This design was run with modified .lib files in place of the original ASAP7 PDK's. Gate delays, capacitances and power were changed (see the excerpt below), so these are not the results of the original ASAP7. The PDK's .lef, .gds and wire RC files are unchanged.

## config.mk

```make
export PLATFORM = asap7
export DESIGN_NAME = led_pwm_bank
export DESIGN_NICKNAME = d
export VERILOG_FILES = /design/src/rtl/led_pwm_bank_pkg.sv /design/src/rtl/led_pwm_bank_tick_gen.sv /design/src/rtl/led_pwm_bank.sv
export SDC_FILE = /design/constraint.sdc
export NUM_CORES = 1
export LEC_CHECK = 0
export BC_NLDM_LIB_FILES = /design/modified/asap7sc7p5t_AO_RVT_FF_nldm_211120.lib /design/modified/asap7sc7p5t_INVBUF_RVT_FF_nldm_220122.lib /design/modified/asap7sc7p5t_OA_RVT_FF_nldm_211120.lib /design/modified/asap7sc7p5t_SIMPLE_RVT_FF_nldm_211120.lib /design/modified/asap7sc7p5t_SEQ_RVT_FF_nldm_220123.lib
export CORE_AREA = 1.2 1.2 21.7 21.9
export CORNER = BC
export CTS_CLUSTER_SIZE = 28
export DETAILED_ROUTE_END_ITERATION = 12
export DIE_AREA = 0 0 22.9 23.1
export DONT_BUFFER_PORTS = 1
export PLACE_DENSITY_LB_ADDON = 0.05
export SYNTH_ARGS = -nofsm -noshare
export SYNTH_HDL_FRONTEND = slang
export SYNTH_SLANG_ARGS = --single-unit
```

## constraint.sdc

```tcl
# times in ps, capacitances in fF
create_clock -name clk -period 330 [get_ports clk]
set_input_delay 49.5 -clock clk [delete_from_list [all_inputs] [get_ports clk]]
set_output_delay 49.5 -clock clk [all_outputs]
set_load 2 [all_outputs]
```

## src/rtl/led_pwm_bank_pkg.sv

```systemverilog
// Shared types and defaults for the LED PWM bank.
package led_pwm_bank_pkg;

  // Channel operating modes, encoded as they appear on cfg_mode.
  typedef enum logic [1:0] {
    MODE_OFF     = 2'd0,
    MODE_ON      = 2'd1,
    MODE_PWM     = 2'd2,
    MODE_BREATHE = 2'd3
  } mode_e;

  localparam int unsigned CNT_W_DEF   = 8;
  localparam int unsigned PRESC_W_DEF = 30;

endpackage

```

## src/rtl/led_pwm_bank_tick_gen.sv

```systemverilog
// Prescaler: emits a one-clk tick every (prescale+1) clocks.
module tick_gen
  import led_pwm_bank_pkg::*;
#(
  parameter int unsigned PRESC_W = PRESC_W_DEF
) (
  input  logic               clk,
  input  logic               rst_n,
  input  logic [PRESC_W-1:0] prescale,
  output logic               tick
);

  logic [PRESC_W-1:0] count_q, count_d;
  // Low for the first cycle out of reset so tick stays quiet there even at prescale 0.
  logic               armed_q;

  // A count at or above prescale (terminal value, or prescale shrank) restarts at 0.
  // NOTE: combinational blocks give every output a value on every path, so no latch is inferred.
  always_comb begin
    count_d = count_q + 1'b1;
    if (count_q >= prescale) count_d = '0;
  end

  // An overshot count (prescale lowered below it) never compares equal, so it reloads silently.
  assign tick = armed_q && (count_q == prescale);

  // Prescaler count register.
  // NOTE: state registers use non-blocking assignments so every flop samples pre-edge values.
  always_ff @(posedge clk) begin
    if (!rst_n) begin
      count_q <= '0;
      armed_q <= 1'b0;
    end else begin
      count_q <= count_d;
      armed_q <= 1'b1;
    end
  end

endmodule

```

## src/rtl/led_pwm_bank.sv

```systemverilog
// Bank of LED channels sharing one prescaler and one PWM phase counter.
// Each channel runs OFF/ON/PWM/BREATHE; new settings take effect only at the
// phase wrap so an output never sees a shortened pulse.
module led_pwm_bank
  import led_pwm_bank_pkg::*;
#(
  parameter int unsigned NUM_CH  = 4,
  parameter int unsigned CNT_W   = CNT_W_DEF,
  parameter int unsigned PRESC_W = PRESC_W_DEF
) (
  input  logic               clk,
  input  logic               rst_n,
  input  logic [PRESC_W-1:0] prescale,
  input  logic               cfg_we,
  input  logic [3:0]         cfg_ch,
  input  logic [1:0]         cfg_mode,
  input  logic [CNT_W-1:0]   cfg_duty,
  output logic               tick,
  output logic               period_end,
  output logic [NUM_CH-1:0]  led
);

  logic [CNT_W-1:0] phase_q, phase_d;

  tick_gen #(.PRESC_W(PRESC_W)) u_tick_gen (
    .clk      (clk),
    .rst_n    (rst_n),
    .prescale (prescale),
    .tick     (tick)
  );

  assign period_end = tick && (phase_q == {CNT_W{1'b1}});

  // Shared phase advances one step per tick and wraps naturally.
  always_comb begin
    phase_d = phase_q;
    if (tick) phase_d = phase_q + 1'b1;
  end

  // Shared phase register.
  always_ff @(posedge clk) begin
    if (!rst_n) phase_q <= '0;
    else        phase_q <= phase_d;
  end

  for (genvar i = 0; i < NUM_CH; i++) begin : g_ch
    mode_e            pend_mode_q, pend_mode_d, act_mode_q, act_mode_d;
    logic [CNT_W-1:0] pend_duty_q, pend_duty_d, act_duty_q, act_duty_d;
    logic [CNT_W-1:0] ramp_q, ramp_d;
    logic             up_q, up_d, led_q, led_d;
    logic             wr;

    // Channel indices with no channel behind them never match, so those writes drop.
    assign wr = cfg_we && (cfg_ch == 4'(i));

    // Pending capture, period-boundary activation, breathe ramp and LED drive.
    always_comb begin
      pend_mode_d = pend_mode_q;
      pend_duty_d = pend_duty_q;
      act_mode_d  = act_mode_q;
      act_duty_d  = act_duty_q;
      ramp_d      = ramp_q;
      up_d        = up_q;
      led_d       = 1'b0;

      if (wr) begin
        pend_mode_d = mode_e'(cfg_mode);
        pend_duty_d = cfg_duty;
      end

      // Activation sees this cycle's write, so a write on the wrap cycle applies at once.
      if (period_end) begin
        act_mode_d = pend_mode_d;
        act_duty_d = pend_duty_d;
        if (pend_mode_d != MODE_BREATHE || act_mode_q != MODE_BREATHE
            || pend_duty_d == '0) begin
          ramp_d = '0;
          up_d   = 1'b1;
        end else if (ramp_q > pend_duty_d) begin
          ramp_d = pend_duty_d;
          up_d   = 1'b0;
        end else if (up_q ? (ramp_q < pend_duty_d) : (ramp_q == '0)) begin
          ramp_d = ramp_q + 1'b1;
          up_d   = (ramp_d != pend_duty_d);
        end else begin
          ramp_d = ramp_q - 1'b1;
          up_d   = (ramp_q == {{(CNT_W-1){1'b0}}, 1'b1});
        end
      end

      unique case (act_mode_q)
        MODE_OFF:     led_d = 1'b0;
        MODE_ON:      led_d = 1'b1;
        MODE_PWM:     led_d = (phase_q < act_duty_q);
        MODE_BREATHE: led_d = (phase_q < ramp_q);
        default:      led_d = 1'b0;
      endcase
    end

    // Per-channel configuration, ramp and LED registers.
    always_ff @(posedge clk) begin
      if (!rst_n) begin
        pend_mode_q <= MODE_OFF;
        pend_duty_q <= '0;
        act_mode_q  <= MODE_OFF;
        act_duty_q  <= '0;
        ramp_q      <= '0;
        up_q        <= 1'b1;
        led_q       <= 1'b0;
      end else begin
        pend_mode_q <= pend_mode_d;
        pend_duty_q <= pend_duty_d;
        act_mode_q  <= act_mode_d;
        act_duty_q  <= act_duty_d;
        ramp_q      <= ramp_d;
        up_q        <= up_d;
        led_q       <= led_d;
      end
    end

    assign led[i] = led_q;
  end

endmodule

```

## asap7_excerpts/config.mk

```make
# Some lines of asap7/config.mk
# The design's config.mk overrides what is set with ?=.
export DONT_USE_CELLS          = *x1p*_ASAP7* *xp*_ASAP7*
export DONT_USE_CELLS          += SDF* ICG*
export IO_PLACER_H             ?= M4
export IO_PLACER_V             ?= M5
export PLACE_DENSITY ?= 0.60
export MIN_ROUTING_LAYER       ?= M2
export MIN_CLK_ROUTING_LAYER   ?= M4
export MAX_ROUTING_LAYER       ?= M7
```

## asap7_excerpts/tech.lef

```lef
# Some lines of asap7/lef/asap7_tech_1x_201209.lef
LAYER M1
  TYPE ROUTING ;
  DIRECTION VERTICAL ;
  PITCH 0.036 ;
  WIDTH 0.018 ;
END M1
LAYER M2
  TYPE ROUTING ;
  DIRECTION HORIZONTAL ;
  WIDTH 0.018 ;
  PITCH 0.045 0.036 ;
END M2
LAYER M3
  TYPE ROUTING ;
  DIRECTION VERTICAL ;
  PITCH 0.036 ;
  WIDTH 0.018 ;
END M3
LAYER M4
  TYPE ROUTING ;
  DIRECTION HORIZONTAL ;
  PITCH 0.048 ;
  WIDTH 0.024 ;
END M4
LAYER M5
  TYPE ROUTING ;
  DIRECTION VERTICAL ;
  PITCH 0.048 ;
  WIDTH 0.024 ;
END M5
LAYER M6
  TYPE ROUTING ;
  DIRECTION HORIZONTAL ;
  PITCH 0.064 ;
  WIDTH 0.032 ;
END M6
LAYER M7
  TYPE ROUTING ;
  DIRECTION VERTICAL ;
  PITCH 0.064 ;
  WIDTH 0.032 ;
  TYPE ROUTING ;
  DIRECTION VERTICAL ;
END M7
# Some lines of asap7/lef/asap7sc7p5t_28_R_1x_220121a.lef
SITE asap7sc7p5t
  CLASS CORE ;
  SIZE 0.054 BY 0.270 ;
END asap7sc7p5t
```

## asap7_excerpts/setRC.tcl

```tcl
# Some lines of asap7/setRC.tcl
# Resistance in kohm and capacitance in fF, per um of wire. Final timing uses extracted values instead.
set_layer_rc -layer M2 -resistance 4.62311E-02 -capacitance 1.84542E-01
set_layer_rc -layer M3 -resistance 3.63251E-02 -capacitance 1.53955E-01
set_layer_rc -layer M4 -resistance 2.03083E-02 -capacitance 1.89434E-01
set_layer_rc -layer M5 -resistance 1.93005E-02 -capacitance 1.71593E-01
set_layer_rc -layer M6 -resistance 1.18619E-02 -capacitance 1.76146E-01
set_layer_rc -layer M7 -resistance 1.25311E-02 -capacitance 1.47030E-01
set_wire_rc -signal -resistance 3.23151E-02 -capacitance 1.73323E-01
set_wire_rc -clock -resistance 5.13971E-02 -capacitance 1.44549E-01
```

## asap7_excerpts/modified/cells.lib

```liberty
/* modified .lib (not the original values) */
/* Excerpt of the modified library that the flow read. Cells: for some kinds of gate, the type with
   the most total area after synthesis of run 1. Some cells of the worst setup path after layout of
   run 1 are included. Some of that path's arcs have their delay table, with only the index points
   near the path's slews and loads. The other tables are samples, cut to their first index points.
   All files have the units and conditions of the first. Other cells, attributes and tables are
   omitted. */
/* /design/modified/asap7sc7p5t_AO_RVT_FF_nldm_211120.lib (modified) */
library (asap7sc7p5t_AO_RVT_FF_nldm_211120) {
  delay_model : table_lookup;
  capacitive_load_unit (1,ff);
  leakage_power_unit : "1pW";
  time_unit : "1ps";
  voltage_unit : "1V";
  nom_voltage : 0.77;
  lu_table_template (delay_template_7x7_x1) {
    variable_1 : input_net_transition;
    variable_2 : total_output_net_capacitance;
  }
  cell (AO21x1_ASAP7_75t_R) {
    area : 0.08748;
    leakage_power () {
      value : 42.6479;
    }
    pin (Y) {
      direction : output;
      function : "(A1 * A2) + (B)";
      timing () {
        related_pin : "A1";
        timing_sense : positive_unate;
        timing_type : combinational;
        cell_rise (delay_template_7x7_x1) {
          index_1 ("5, 10");
          index_2 ("0.72, 1.44, 2.88");
          values ( \
            "10.4597, 12.3893, 15.8454", \
            "11.2044, 13.1372, 16.5888" \
          );
        }
      }
    }
    pin (A1) {
      direction : input;
      capacitance : 0.589008;
      rise_capacitance : 0.589008;
      fall_capacitance : 0.581017;
    }
    pin (A2) {
      direction : input;
      capacitance : 0.602464;
      rise_capacitance : 0.602464;
      fall_capacitance : 0.602301;
    }
    pin (B) {
      direction : input;
      capacitance : 0.60274;
      rise_capacitance : 0.595477;
      fall_capacitance : 0.60274;
    }
  }
}
/* /design/modified/asap7sc7p5t_INVBUF_RVT_FF_nldm_220122.lib (modified) */
library (asap7sc7p5t_INVBUF_RVT_FF_nldm_211120) {
  lu_table_template (delay_template_7x7_x1) {
    variable_1 : input_net_transition;
    variable_2 : total_output_net_capacitance;
  }
  cell (BUFx2_ASAP7_75t_R) {
    area : 0.0729;
    leakage_power () {
      value : 35.6612;
    }
    pin (Y) {
      direction : output;
      function : "A";
      timing () {
        related_pin : "A";
        timing_sense : positive_unate;
        timing_type : combinational;
        cell_rise (delay_template_7x7_x1) {
          index_1 ("5, 10, 20");
          index_2 ("1.44, 2.88");
          values ( \
            "7.05815, 8.33019", \
            "7.90625, 9.17505", \
            "9.40924, 10.6701" \
          );
        }
      }
    }
    pin (A) {
      direction : input;
      capacitance : 0.502027;
      rise_capacitance : 0.502027;
      fall_capacitance : 0.501734;
    }
  }
  cell (INVx1_ASAP7_75t_R) {
    area : 0.04374;
    leakage_power () {
      value : 22.179;
    }
    pin (Y) {
      direction : output;
      function : "!A";
      timing () {
        related_pin : "A";
        timing_sense : negative_unate;
        timing_type : combinational;
        cell_rise (delay_template_7x7_x1) {
          index_1 ("5, 10, 20");
          index_2 ("0.72, 1.44");
          values ( \
            "2.88291, 3.9791", \
            "3.70332, 4.91255", \
            "4.86435, 6.47058" \
          );
        }
      }
    }
    pin (A) {
      direction : input;
      capacitance : 0.670042;
      rise_capacitance : 0.670004;
      fall_capacitance : 0.670042;
    }
  }
}
/* /design/modified/asap7sc7p5t_OA_RVT_FF_nldm_211120.lib (modified) */
library (asap7sc7p5t_OA_RVT_FF_nldm_211120) {
  lu_table_template (delay_template_7x7_x1) {
    variable_1 : input_net_transition;
    variable_2 : total_output_net_capacitance;
  }
  cell (OA211x2_ASAP7_75t_R) {
    area : 0.11664;
    leakage_power () {
      value : 57.1324;
    }
    pin (Y) {
      direction : output;
      function : "(A1 * B * C) + (A2 * B * C)";
      timing () {
        related_pin : "A1";
        timing_sense : positive_unate;
        timing_type : combinational;
        cell_rise (delay_template_7x7_x1) {
          index_1 ("5, 10");
          index_2 ("1.44, 2.88");
          values ( \
            "10.2603, 11.7891", \
            "11.0127, 12.4908" \
          );
        }
      }
    }
    pin (A1) {
      direction : input;
      capacitance : 0.541166;
      rise_capacitance : 0.536639;
      fall_capacitance : 0.541166;
    }
    pin (A2) {
      direction : input;
      capacitance : 0.570419;
      rise_capacitance : 0.570067;
      fall_capacitance : 0.570419;
    }
    pin (B) {
      direction : input;
      capacitance : 0.437017;
      rise_capacitance : 0.437017;
      fall_capacitance : 0.430291;
    }
    pin (C) {
      direction : input;
      capacitance : 0.447261;
      rise_capacitance : 0.447261;
      fall_capacitance : 0.439142;
    }
  }
}
/* /design/modified/asap7sc7p5t_SIMPLE_RVT_FF_nldm_211120.lib (modified) */
library (asap7sc7p5t_SIMPLE_RVT_FF_nldm_250407) {
  lu_table_template (delay_template_7x7) {
    variable_1 : input_net_transition;
    variable_2 : total_output_net_capacitance;
  }
  power_lut_template (power_template_7x7) {
    variable_1 : input_transition_time;
    variable_2 : total_output_net_capacitance;
  }
  cell (AND2x2_ASAP7_75t_R) {
    area : 0.08748;
    cell_leakage_power : 57.5754;
    leakage_power () {
      value : 57.5754;
    }
    pin (Y) {
      direction : output;
      function : "(A * B)";
    }
    pin (A) {
      direction : input;
      capacitance : 0.576838;
      rise_capacitance : 0.576838;
      fall_capacitance : 0.565321;
    }
    pin (B) {
      direction : input;
      capacitance : 0.588551;
      rise_capacitance : 0.587662;
      fall_capacitance : 0.588551;
    }
  }
  cell (AND2x4_ASAP7_75t_R) {
    area : 0.1458;
    pin (Y) {
      direction : output;
      function : "(A * B)";
      timing () {
        related_pin : "B";
        timing_sense : positive_unate;
        timing_type : combinational;
        cell_rise (delay_template_7x7) {
          index_1 ("5, 10, 20");
          index_2 ("2.88, 5.76");
          values ( \
            "12.2228, 14.3943", \
            "13.4905, 15.6586", \
            "15.7335, 17.9144" \
          );
        }
      }
    }
    pin (A) {
      direction : input;
      capacitance : 1.15086;
      rise_capacitance : 1.15086;
      fall_capacitance : 1.12779;
    }
    pin (B) {
      direction : input;
      capacitance : 1.10905;
      rise_capacitance : 1.10708;
      fall_capacitance : 1.10905;
    }
  }
  cell (MAJx2_ASAP7_75t_R) {
    area : 0.13122;
    cell_leakage_power : 101.935;
    leakage_power () {
      value : 101.935;
    }
    pin (Y) {
      direction : output;
      function : "(A * B) + (A * C) + (B * C)";
      timing () {
        related_pin : "A";
        timing_sense : positive_unate;
        timing_type : combinational;
        cell_rise (delay_template_7x7) {
          index_1 ("5, 10, 20");
          index_2 ("1.44, 2.88");
          values ( \
            "9.54511, 11.0219", \
            "10.3747, 11.8492", \
            "12.0157, 13.4858" \
          );
        }
      }
      internal_power () {
        related_pin : "C";
        rise_power (power_template_7x7) {
          index_1 ("5, 10, 20");
          index_2 ("1.44, 2.88, 5.76");
          values ( \
            "0.79797, 0.818365, 0.845526", \
            "0.787352, 0.808115, 0.837531", \
            "0.776206, 0.794147, 0.819739" \
          );
        }
      }
    }
    pin (A) {
      direction : input;
      capacitance : 0.574277;
      rise_capacitance : 0.574277;
      fall_capacitance : 0.574011;
    }
    pin (B) {
      direction : input;
      capacitance : 1.08811;
      rise_capacitance : 1.0785;
      fall_capacitance : 1.08811;
    }
    pin (C) {
      direction : input;
      capacitance : 0.937042;
      rise_capacitance : 0.934824;
      fall_capacitance : 0.937042;
    }
  }
  cell (NAND2x1_ASAP7_75t_R) {
    area : 0.08748;
    cell_leakage_power : 48.9253;
    leakage_power () {
      value : 48.9253;
    }
    pin (Y) {
      direction : output;
      function : "(!A) + (!B)";
      timing () {
        related_pin : "A";
        timing_sense : negative_unate;
        timing_type : combinational;
        cell_rise (delay_template_7x7) {
          index_1 ("5, 10");
          index_2 ("0.72, 1.44, 2.88");
          values ( \
            "7.75494, 9.7572, 13.6493", \
            "9.39398, 11.4082, 15.3268" \
          );
        }
      }
    }
    pin (A) {
      direction : input;
      capacitance : 1.03582;
      rise_capacitance : 1.03582;
      fall_capacitance : 1.0035;
    }
    pin (B) {
      direction : input;
      capacitance : 1.03733;
      rise_capacitance : 1.03578;
      fall_capacitance : 1.03733;
    }
  }
  cell (NOR2x1_ASAP7_75t_R) {
    area : 0.08748;
    cell_leakage_power : 25.6888;
    leakage_power () {
      value : 25.6888;
    }
    pin (Y) {
      direction : output;
      function : "(!A * !B)";
      timing () {
        related_pin : "A";
        timing_sense : negative_unate;
        timing_type : combinational;
        cell_rise (delay_template_7x7) {
          index_1 ("5, 10");
          index_2 ("0.72, 1.44");
          values ( \
            "5.01103, 6.40619", \
            "5.91112, 7.35081" \
          );
        }
      }
    }
    pin (A) {
      direction : input;
      capacitance : 1.11123;
      rise_capacitance : 1.07381;
      fall_capacitance : 1.11123;
    }
    pin (B) {
      direction : input;
      capacitance : 1.12627;
      rise_capacitance : 1.12627;
      fall_capacitance : 1.12427;
    }
  }
  cell (OR3x1_ASAP7_75t_R) {
    area : 0.08748;
    cell_leakage_power : 28.3946;
    leakage_power () {
      value : 28.3946;
    }
    pin (Y) {
      direction : output;
      function : "(A) + (B) + (C)";
      timing () {
        related_pin : "C";
        timing_sense : positive_unate;
        timing_type : combinational;
        cell_fall (delay_template_7x7) {
          index_1 ("5, 10, 20, 40");
          index_2 ("2.88, 5.76, 11.52");
          values ( \
            "17.8049, 22.7503, 31.9101", \
            "18.3961, 23.345, 32.5075", \
            "19.5303, 24.4835, 33.6548", \
            "21.3784, 26.4017, 35.6079" \
          );
        }
      }
    }
    pin (A) {
      direction : input;
      capacitance : 0.647158;
      rise_capacitance : 0.647158;
      fall_capacitance : 0.645942;
    }
    pin (B) {
      direction : input;
      capacitance : 0.607055;
      rise_capacitance : 0.595445;
      fall_capacitance : 0.607055;
    }
    pin (C) {
      direction : input;
      capacitance : 0.639805;
      rise_capacitance : 0.626831;
      fall_capacitance : 0.639805;
    }
  }
  cell (OR4x1_ASAP7_75t_R) {
    area : 0.10206;
    pin (Y) {
      direction : output;
      function : "(A) + (B) + (C) + (D)";
      timing () {
        related_pin : "C";
        timing_sense : positive_unate;
        timing_type : combinational;
        cell_fall (delay_template_7x7) {
          index_1 ("10, 20, 40, 80");
          index_2 ("2.88, 5.76");
          values ( \
            "22.4337, 27.7416", \
            "23.6154, 28.9252", \
            "25.7209, 31.0871", \
            "28.9886, 34.4655" \
          );
        }
      }
      timing () {
        related_pin : "D";
        timing_sense : positive_unate;
        timing_type : combinational;
        cell_fall (delay_template_7x7) {
          index_1 ("10, 20, 40");
          index_2 ("0.72, 1.44, 2.88, 5.76");
          values ( \
            "17.6025, 19.5292, 22.6795, 27.9878", \
            "18.6117, 20.5436, 23.6938, 28.9925", \
            "20.204, 22.1769, 25.3726, 30.7165" \
          );
        }
      }
    }
    pin (A) {
      direction : input;
      capacitance : 0.650361;
      rise_capacitance : 0.650361;
      fall_capacitance : 0.648826;
    }
    pin (B) {
      direction : input;
      capacitance : 0.607509;
      rise_capacitance : 0.596123;
      fall_capacitance : 0.607509;
    }
    pin (C) {
      direction : input;
      capacitance : 0.606211;
      rise_capacitance : 0.593669;
      fall_capacitance : 0.606211;
    }
    pin (D) {
      direction : input;
      capacitance : 0.624139;
      rise_capacitance : 0.610503;
      fall_capacitance : 0.624139;
    }
  }
  cell (OR5x1_ASAP7_75t_R) {
    area : 0.11664;
    pin (Y) {
      direction : output;
      function : "(A) + (B) + (C) + (D) + (E)";
      timing () {
        related_pin : "B";
        timing_sense : positive_unate;
        timing_type : combinational;
        cell_fall (delay_template_7x7) {
          index_1 ("20, 40, 80");
          index_2 ("1.44, 2.88, 5.76, 11.52");
          values ( \
            "22.6585, 26.1021, 31.8042, 41.6784", \
            "25.4031, 28.8748, 34.5939, 44.4968", \
            "29.623, 33.1916, 39.0334, 49.1253" \
          );
        }
      }
    }
    pin (A) {
      direction : input;
      capacitance : 0.561667;
      rise_capacitance : 0.561667;
      fall_capacitance : 0.559782;
    }
    pin (B) {
      direction : input;
      capacitance : 0.517253;
      rise_capacitance : 0.505973;
      fall_capacitance : 0.517253;
    }
    pin (C) {
      direction : input;
      capacitance : 0.515269;
      rise_capacitance : 0.503442;
      fall_capacitance : 0.515269;
    }
    pin (D) {
      direction : input;
      capacitance : 0.515671;
      rise_capacitance : 0.502925;
      fall_capacitance : 0.515671;
    }
    pin (E) {
      direction : input;
      capacitance : 0.556033;
      rise_capacitance : 0.542474;
      fall_capacitance : 0.556033;
    }
  }
  cell (XNOR2x2_ASAP7_75t_R) {
    area : 0.16038;
    cell_leakage_power : 84.9008;
    leakage_power () {
      value : 84.9008;
    }
    pin (Y) {
      direction : output;
      function : "(A * B) + (!A * !B)";
      internal_power () {
        related_pin : "B";
        rise_power (power_template_7x7) {
          index_1 ("5, 10, 20");
          index_2 ("1.44, 2.88, 5.76");
          values ( \
            "1.38376, 1.4056, 1.42413", \
            "1.37054, 1.39107, 1.41074", \
            "1.36253, 1.38347, 1.40332" \
          );
        }
      }
    }
    pin (A) {
      direction : input;
      capacitance : 1.10388;
      rise_capacitance : 1.09735;
      fall_capacitance : 1.10388;
    }
    pin (B) {
      direction : input;
      capacitance : 1.03463;
      rise_capacitance : 1.03463;
      fall_capacitance : 0.936581;
    }
  }
  cell (XOR2x2_ASAP7_75t_R) {
    area : 0.16038;
    pin (Y) {
      direction : output;
      function : "(A * !B) + (!A * B)";
      timing () {
        related_pin : "B";
        timing_sense : non_unate;
        timing_type : combinational;
        cell_rise (delay_template_7x7) {
          index_1 ("10, 20");
          index_2 ("1.44, 2.88");
          values ( \
            "14.2196, 15.69", \
            "15.8773, 17.3464" \
          );
        }
      }
    }
    pin (A) {
      direction : input;
      capacitance : 1.01574;
      rise_capacitance : 0.937093;
      fall_capacitance : 1.01574;
    }
    pin (B) {
      direction : input;
      capacitance : 1.10337;
      rise_capacitance : 1.10337;
      fall_capacitance : 1.0967;
    }
  }
}
/* /design/modified/asap7sc7p5t_SEQ_RVT_FF_nldm_220123.lib (modified) */
library (asap7sc7p5t_SEQ_RVT_FF_nldm_220123) {
  lu_table_template (delay_template_7x7) {
    variable_1 : input_net_transition;
    variable_2 : total_output_net_capacitance;
  }
  power_lut_template (passive_power_template_7x1) {
    variable_1 : input_transition_time;
  }
  cell (DFFHQNx1_ASAP7_75t_R) {
    area : 0.2916;
    leakage_power () {
      value : 69.3211;
    }
    pin (QN) {
      direction : output;
      function : "IQN";
      timing () {
        related_pin : "CLK";
        timing_sense : non_unate;
        timing_type : rising_edge;
        cell_fall (delay_template_7x7) {
          index_1 ("5, 10");
          index_2 ("2.88, 5.76, 11.52");
          values ( \
            "22.4454, 27.2298, 35.2097", \
            "23.2713, 28.0552, 36.0271" \
          );
        }
      }
    }
    pin (CLK) {
      direction : input;
      capacitance : 0.636852;
      rise_capacitance : 0.631288;
      fall_capacitance : 0.636852;
      internal_power () {
        when : "(!D * !QN)";
        fall_power (passive_power_template_7x1) {
          index_1 ("5, 10");
          values ( \
            "0.934321, 0.926779" \
          );
        }
      }
    }
    pin (D) {
      direction : input;
      capacitance : 0.758047;
      rise_capacitance : 0.758047;
      fall_capacitance : 0.755492;
    }
    ff (IQN,IQNN) {
      clocked_on : "CLK";
      next_state : "!D";
    }
  }
}
```

# results with the modified .lib
# The excerpt's cells in the synthesized netlist of run 1
# synth_cells_by_type
lib_cell	count	total_area_um2
DFFHQNx1	159	46.364
XNOR2x2	85	13.632
MAJx2	67	8.792
NAND2x1	99	8.661
AND2x2	95	8.311
BUFx2	104	7.582
OA211x2	62	7.232
AO21x1	58	5.074
INVx1	102	4.461
OR3x1	49	4.287
OR4x1	35	3.572
NOR2x1	32	2.799
XOR2x2	16	2.566
OR5x1	15	1.750
AND2x4	1	0.146
types not in the excerpt (22)	337	39.774
total	1316	165.002

# Worst setup path after layout of run 1, arc by arc
# Loads are pin plus wire capacitance. Wire resistance can move a delay away from a plain table lookup.
# layout_path_start
path_kind	reg2reg
launch_clk_at_ps	34.0
# layout_path_arcs
lib_cell	pins	edge_in_out	input_wire_delay_ps	input_slew_ps	output_load_fF	arc_delay_ps	out_arrival_ps
DFFHQNx1	CLK to QN	rise to fall	0.0	7.4	6.40	28.2	62.2
OR5x1	B to Y	fall to fall	0.5	23.4	4.44	29.4	92.0
OR4x1	D to Y	fall to fall	0.5	21.6	3.80	25.4	117.9
OR4x1	C to Y	fall to fall	0.3	17.7	4.75	26.5	144.7
OR4x1	D to Y	fall to fall	0.6	21.4	3.94	25.5	170.8
OR3x1	C to Y	fall to fall	0.5	18.3	6.80	25.3	196.6
OR4x1	C to Y	fall to fall	1.5	27.3	3.88	26.0	224.0
OR3x1	C to Y	fall to fall	0.5	18.2	4.84	22.3	246.8
OR4x1	D to Y	fall to fall	0.8	20.5	2.46	22.7	270.3
XOR2x2	B to Y	fall to rise	0.2	13.0	1.15	14.4	284.9
AND2x4	B to Y	rise to rise	0.1	4.5	0.91	10.6	295.6
# layout_path_end
t_arrival_ps	295.7
required_time_ps	357.3
path_slack_ps	61.6

# results with the modified .lib
==> metrics, run 1 <==
RSZ-0062 raised after global routing=no; Synth Register Bits=159; Critical Path Max Stage Delay=29 ps; 1st-iter DRT viols=308; vias in the first global route=10288; Seq/Total Area, Yosys=28.1%; htree depth=4; Max-slew headroom=11.6%; Worst Tran Pin Value=283 ps; wirelength, routed=3920 um; DRC Markers=0; Root Driver=BUFx4; Max Cap Viol=0; M4 wire len=310 um; core area=419 um^2; routed length on M3=1880 um; Layout Cells excl Fill=1399; M2 wire length=1650 um; cell row count=76; Die H=23.1 um; PortBufs=0; most common cell after layout, fill and taps aside=DFFHQNx1; CTS Sinks=159; Num CTS Buffers=17; Hold Violations, Final=0; Mapped Nets=1363; Crit-path slowest cell=OR5x1; Max Slew Vio Count=0; run status=complete, no violations; fin crit share=81.3%; Fmax=3730 MHz; Distinct cells, synth=37; all-layer global routing usage=8.90%; CP Cell Sequence=OR5x1, OR4x1, OR4x1, OR4x1, OR3x1, OR4x1, OR3x1, OR4x1, XOR2x2, AND2x4; number of vias per cell=8.33; commonest cells after routing, fill and taps aside=DFFHQNx1, INVx1, NAND2x1, AND2x2, XNOR2x2; Worst Setup Slack, final=61.6 ps; WP buf/inv=0; Longest Clk Path Bufs=2; max layer used=M5; fill count=2024; Layout area overhead=1.10%; Critical Path Source Type=flip-flop; largest net degree at the start of global routing=105; # IOs=53; GP Congestion=0.564; critical path peak fanout=7; Inst Count DP=1369; share of layout cells above drive strength 1=37.7%; CP endpoint kind=flip-flop; Antenna diodes=0; drt pass-1 iters=4; CTS tree=done; Synth Cell Area=165 um^2; buffer count from post-CTS setup fixing=0; maximum VDD drop=3.68 mV; final antenna-violating net count=0; Final nets=1283; Setup CP Type=flip-flop to flip-flop; synth warn=1; Vias=11648; Final setup viols=0; Synth async-reset ratio=0%; setup TNS=0 ps; total die area=529 um^2; Clock Latency Late Sink=35 ps; ys flop type=DFFHQNx1; Initial Util=39.4%; Pwr Density=12200 nW/um^2; CTS Hold Bufs=0; Worst EP required=357 ps; Synth Instances=1316; Reg clk slew, reported paths=8 ps; GRT overflow=0; leakage power=0.0646 uW; Syn Area/Cell=0.125 um^2; Tmin final=268 ps; Worst path top cell family by delay=simple AND/OR/NAND/NOR gates; minimum setup slack after placement=50.4 ps; placed wire-length estimate=2760 um; HP Class=input pin to flip-flop; most used cell, CP=OR4x1; Worst Clk Skew=3.70 ps; Worst Path Arrival=296 ps; Post-CTS Resized=0; first-pass GRT wire length=5860 um; die span in x=22.9 um; wire per inst=2.80 um
## final timing paths
path | from | to | slack, ps | cells after the start
setup / recovery | u_tick_gen.count_q[1] | u_tick_gen.count_q[28] | 62 | 10
hold / removal | rst_n | u_tick_gen.armed_q | 13 | 0
setup reg to reg | u_tick_gen.count_q[1] | u_tick_gen.count_q[28] | 62 | 10
hold reg to reg | g_ch[2].up_q | g_ch[2].up_q | 24 | 1
## metrics by stage
step	hold WS, ps	util [%]	power (uW)	instance area (um^2)
floorplan	21.8	-	1270	165
global placement	23.4	38.8	1270	162
detailed placement	23.3	38.8	1270	162
CTS	14.8	39.8	2050	167
global route	7.35	39.8	2080	167
finish	12.8	39.8	2030	167
## flip-flops by register name (all words and copies together) (netlist names)
register and count:
g_ch.act_duty_q 32, g_ch.pend_duty_q 32, g_ch.ramp_q 32, u_tick_gen.count_q 30
g_ch.act_mode_q 8, g_ch.pend_mode_q 8, phase_q 8, g_ch.led_q 4
g_ch.up_q 4, u_tick_gen.armed_q 1
## area by class of cell
cell class                 instances  area, um^2  share of cell area [%]
clock buffer                      17        3.37                    2.02
clock inverter                    13        1.09                   0.656
inverter                         102        4.46                    2.67
multi-input combinational        949         106                    63.8
sequential                       159        46.4                    27.8
tap                              152        4.43                    2.66
timing repair buffer               7       0.671                   0.402
## report_power, final
part	switching (uW)	internal, uW	total (uW)
clock network	343	441	783
logic	121	174	296
registers	3.93	948	952
## Yosys cell counts, types with 29 or more instances
| cell type | number | area share (%) |
|---|---|---|
| OAI21x1 | 34 | 2.4 |
| AND4x1 | 29 | 1.8 |
| OR3x1 | 49 | 2.6 |
| NAND2x1 | 99 | 5.2 |
| MAJx2 | 67 | 5.3 |
| BUFx2 | 104 | 4.6 |
| XNOR2x2 | 85 | 8.3 |
| AO21x1 | 58 | 3.1 |
| DFFHQNx1 | 159 | 28 |
| NOR2x1 | 32 | 1.7 |
| AND3x1 | 44 | 2.3 |
| OA21x2 | 44 | 2.7 |
| INVx1 | 102 | 2.7 |
| OR4x1 | 35 | 2.2 |
| OA211x2 | 62 | 4.4 |
| OR2x2 | 40 | 2.1 |
| AND2x2 | 95 | 5.0 |
## routing by layer
layer,global-route usage [%],vias up
M4,3.57,53
M5,2.01,0
M3,17.5,517
M2,20.3,6591
M7,0,-
M6,0,0
M1,-,4487
## cells by family after synthesis
logic type                 Yosys count  synth area share (%)
and+or+nand+nor                    468                  26.4
AOI/OAI and AO/OA                  313                  23.0
buffers and inverters              208                  7.40
DFF                                159                  28.1
xor gates and xnor gates           101                  9.82
adders and majority gates           67                  5.33
Note: power is estimated with default switching activity, not from simulation.
==> run 2, diff against run 1 <==
Clock period 330 ps to 240 ps, I/O delays scaled along.
# results with the modified .lib
==> run 2 against run 1 <==
Against the previous run:
- utilization is 1.4 points higher
- hold slack worse by 5.5 ps
- clock-buffer cell count stayed put
- flip-flop and latch count stayed put
- critical path depth is 2 lower
- global-route usage is 0.19 points higher
- first-iteration DRC count is 11% lower
- routed wire length is 1.4% higher
- die area stayed put
- sequential share of layout area is 0.90 points lower
- power is 40% higher
==> metrics, run 2 (synthesis gave the netlist of run 1 again) <==
number of vias per cell=8.04 (was 8.33); Layout Cells excl Fill=1460 (was 1399); core area=419 um^2 (unchanged); Critical Path Source Type=flip-flop (unchanged); 1st-iter DRT viols=274 (was 308); run status=complete, no violations (unchanged); Top Registers=g_ch.act_duty_q: 32 flops, g_ch.pend_duty_q: 32 flops, g_ch.ramp_q: 32 flops (unchanged); Vias=11742 (was 11648); Reg clk slew, reported paths=9 ps (was 8 ps); RSZ-0062 raised after global routing=no (unchanged); fin crit share=95.6%; WHS=7.24 ps (was 12.8 ps); Final setup viols=0 (unchanged); htree depth=4 (unchanged); largest net degree at the start of global routing=105 (unchanged); M2 wire length=1740 um (was 1650 um); Layout area overhead=4.54% (was 1.10%); Initial Util=39.4% (unchanged); Num CTS Buffers=17 (unchanged); wire per inst=2.72 um (was 2.80 um); vias in the first global route=10506 (was 10288); Inst Count DP=1428 (was 1369); drt pass-1 iters=4 (unchanged); Die H=23.1 um (unchanged); final cell utilization of the core=41.2% (was 39.8%); cell row count=76 (unchanged); Worst Clk Skew=3.81 ps (was 3.70 ps); GP Congestion=0.570 (was 0.564); Worst Setup Slack, final=10.7 ps (was 61.6 ps); Worst EP required=204 ps (was 357 ps); M4 wire len=264 um (was 310 um); final antenna-violating net count=0 (unchanged); total die area=529 um^2 (unchanged); Worst Tran Pin Value=148 ps (was 283 ps); Setup CP Type=flip-flop to output port (was flip-flop to flip-flop); Final nets=1343 (was 1283); CTS Sinks=159 (unchanged); Pwr Density=16400 nW/um^2 (was 12200 nW/um^2); Tmin final=229 ps; GRT overflow=0 (unchanged); Root Driver=BUFx4 (unchanged); HP Class=input pin to flip-flop (unchanged); overall power=2840 uW (was 2030 uW); FF/Latch Area=46.4 um^2 (about the same); Hold Violations, Final=0 (unchanged); # IOs=53 (unchanged); commonest cells after routing, fill and taps aside=DFFHQNx1, INVx1, NAND2x1, AND2x2, XNOR2x2 (unchanged); critical path peak fanout=7 (unchanged); die span in x=22.9 um (unchanged); Antenna diodes=0 (unchanged); placed wire-length estimate=2890 um (was 2760 um); leakage power=0.0675 uW (was 0.0646 uW); Clock Latency Late Sink=35 ps (about the same); wirelength, routed=3970 um (was 3920 um); most common cell after layout, fill and taps aside=DFFHQNx1 (unchanged); Worst Path Arrival=193 ps (was 296 ps); Max Slew Vio Count=0 (unchanged); Max Cap Viol=0 (unchanged); first-pass GRT wire length=5980 um (was 5860 um); PortBufs=0 (unchanged); Longest Clk Path Bufs=2 (unchanged); fill count=2101 (was 2024); Fmax=4360 MHz; DRC Markers=0 (unchanged); Max-slew headroom=53.8% (was 11.6%); share of layout cells above drive strength 1=41.2% (was 37.7%); CTS tree=done (unchanged); max layer used=M5 (unchanged); minimum setup slack after placement=4.45 ps (was 50.4 ps); CP endpoint kind=output port (was flip-flop); maximum VDD drop=6.44 mV (was 3.68 mV); all-layer global routing usage=9.09% (was 8.90%); routed length on M3=1890 um (was 1880 um); Multi-input gate area=107 um^2 (was 106 um^2)
-- run 2: worst paths after layout --
path	from	endpoint	slack, ps	cells past startpoint
max	u_tick_gen.count_q[25]	period_end	11	8
min	rst_n	u_tick_gen.armed_q	7	1
max reg2reg	u_tick_gen.count_q[25]	g_ch[1].ramp_q[1]	16	11
min reg2reg	g_ch[2].up_q	g_ch[2].up_q	23	1
-- run 2: critical path, cell delays in order, from the launching register on --
cell	delay [ps]
DFFHQNx2	28
AND2x2	16
OR3x1	15
OR3x1	18
OR4x1	18
OR4x1	24
OR3x1	19
INVx2	7
BUFx3	9
-- run 2: stage by stage --
stage	TNS [ps]	area, um^2
2_1_floorplan	-2.37	165
3_3_place_gp	0	168
3_5_place_dp	0	168
4_1_cts	0	172
5_1_grt	0	172
6_report	0	172
-- run 2: repair_timing --
action | in CTS | in global routing
setup buffers | 0 | 0
hold endpoints to repair | 1 | 0
setup endpoints to repair | 0 | 1
gates resized for setup | 0 | 3
hold buffers | 1 | 0
-- run 2: per-layer routing --
layer  track usage (%)  vias up
M5                2.04        0
M7                   0        -
M6                   0        0
M1                   -     4608
M2                21.5     6597
M4                2.88       48
M3                17.7      489
-- run 2: area by class of cell --
cell class,instances,area share (%)
Tap cell,152,2.57
Multi-Input combinational cell,949,61.8
Timing Repair Buffer,67,3.49
Sequential cell,159,26.9
Clock inverter,14,0.651
Clock buffer,17,1.95
Inverter,102,2.59
-- run 2: report_power, final --
group / switching [uW] / internal [uW]
Combinational: 172 / 273
Clock: 477 / 606
Sequential: 3.95 / 1300
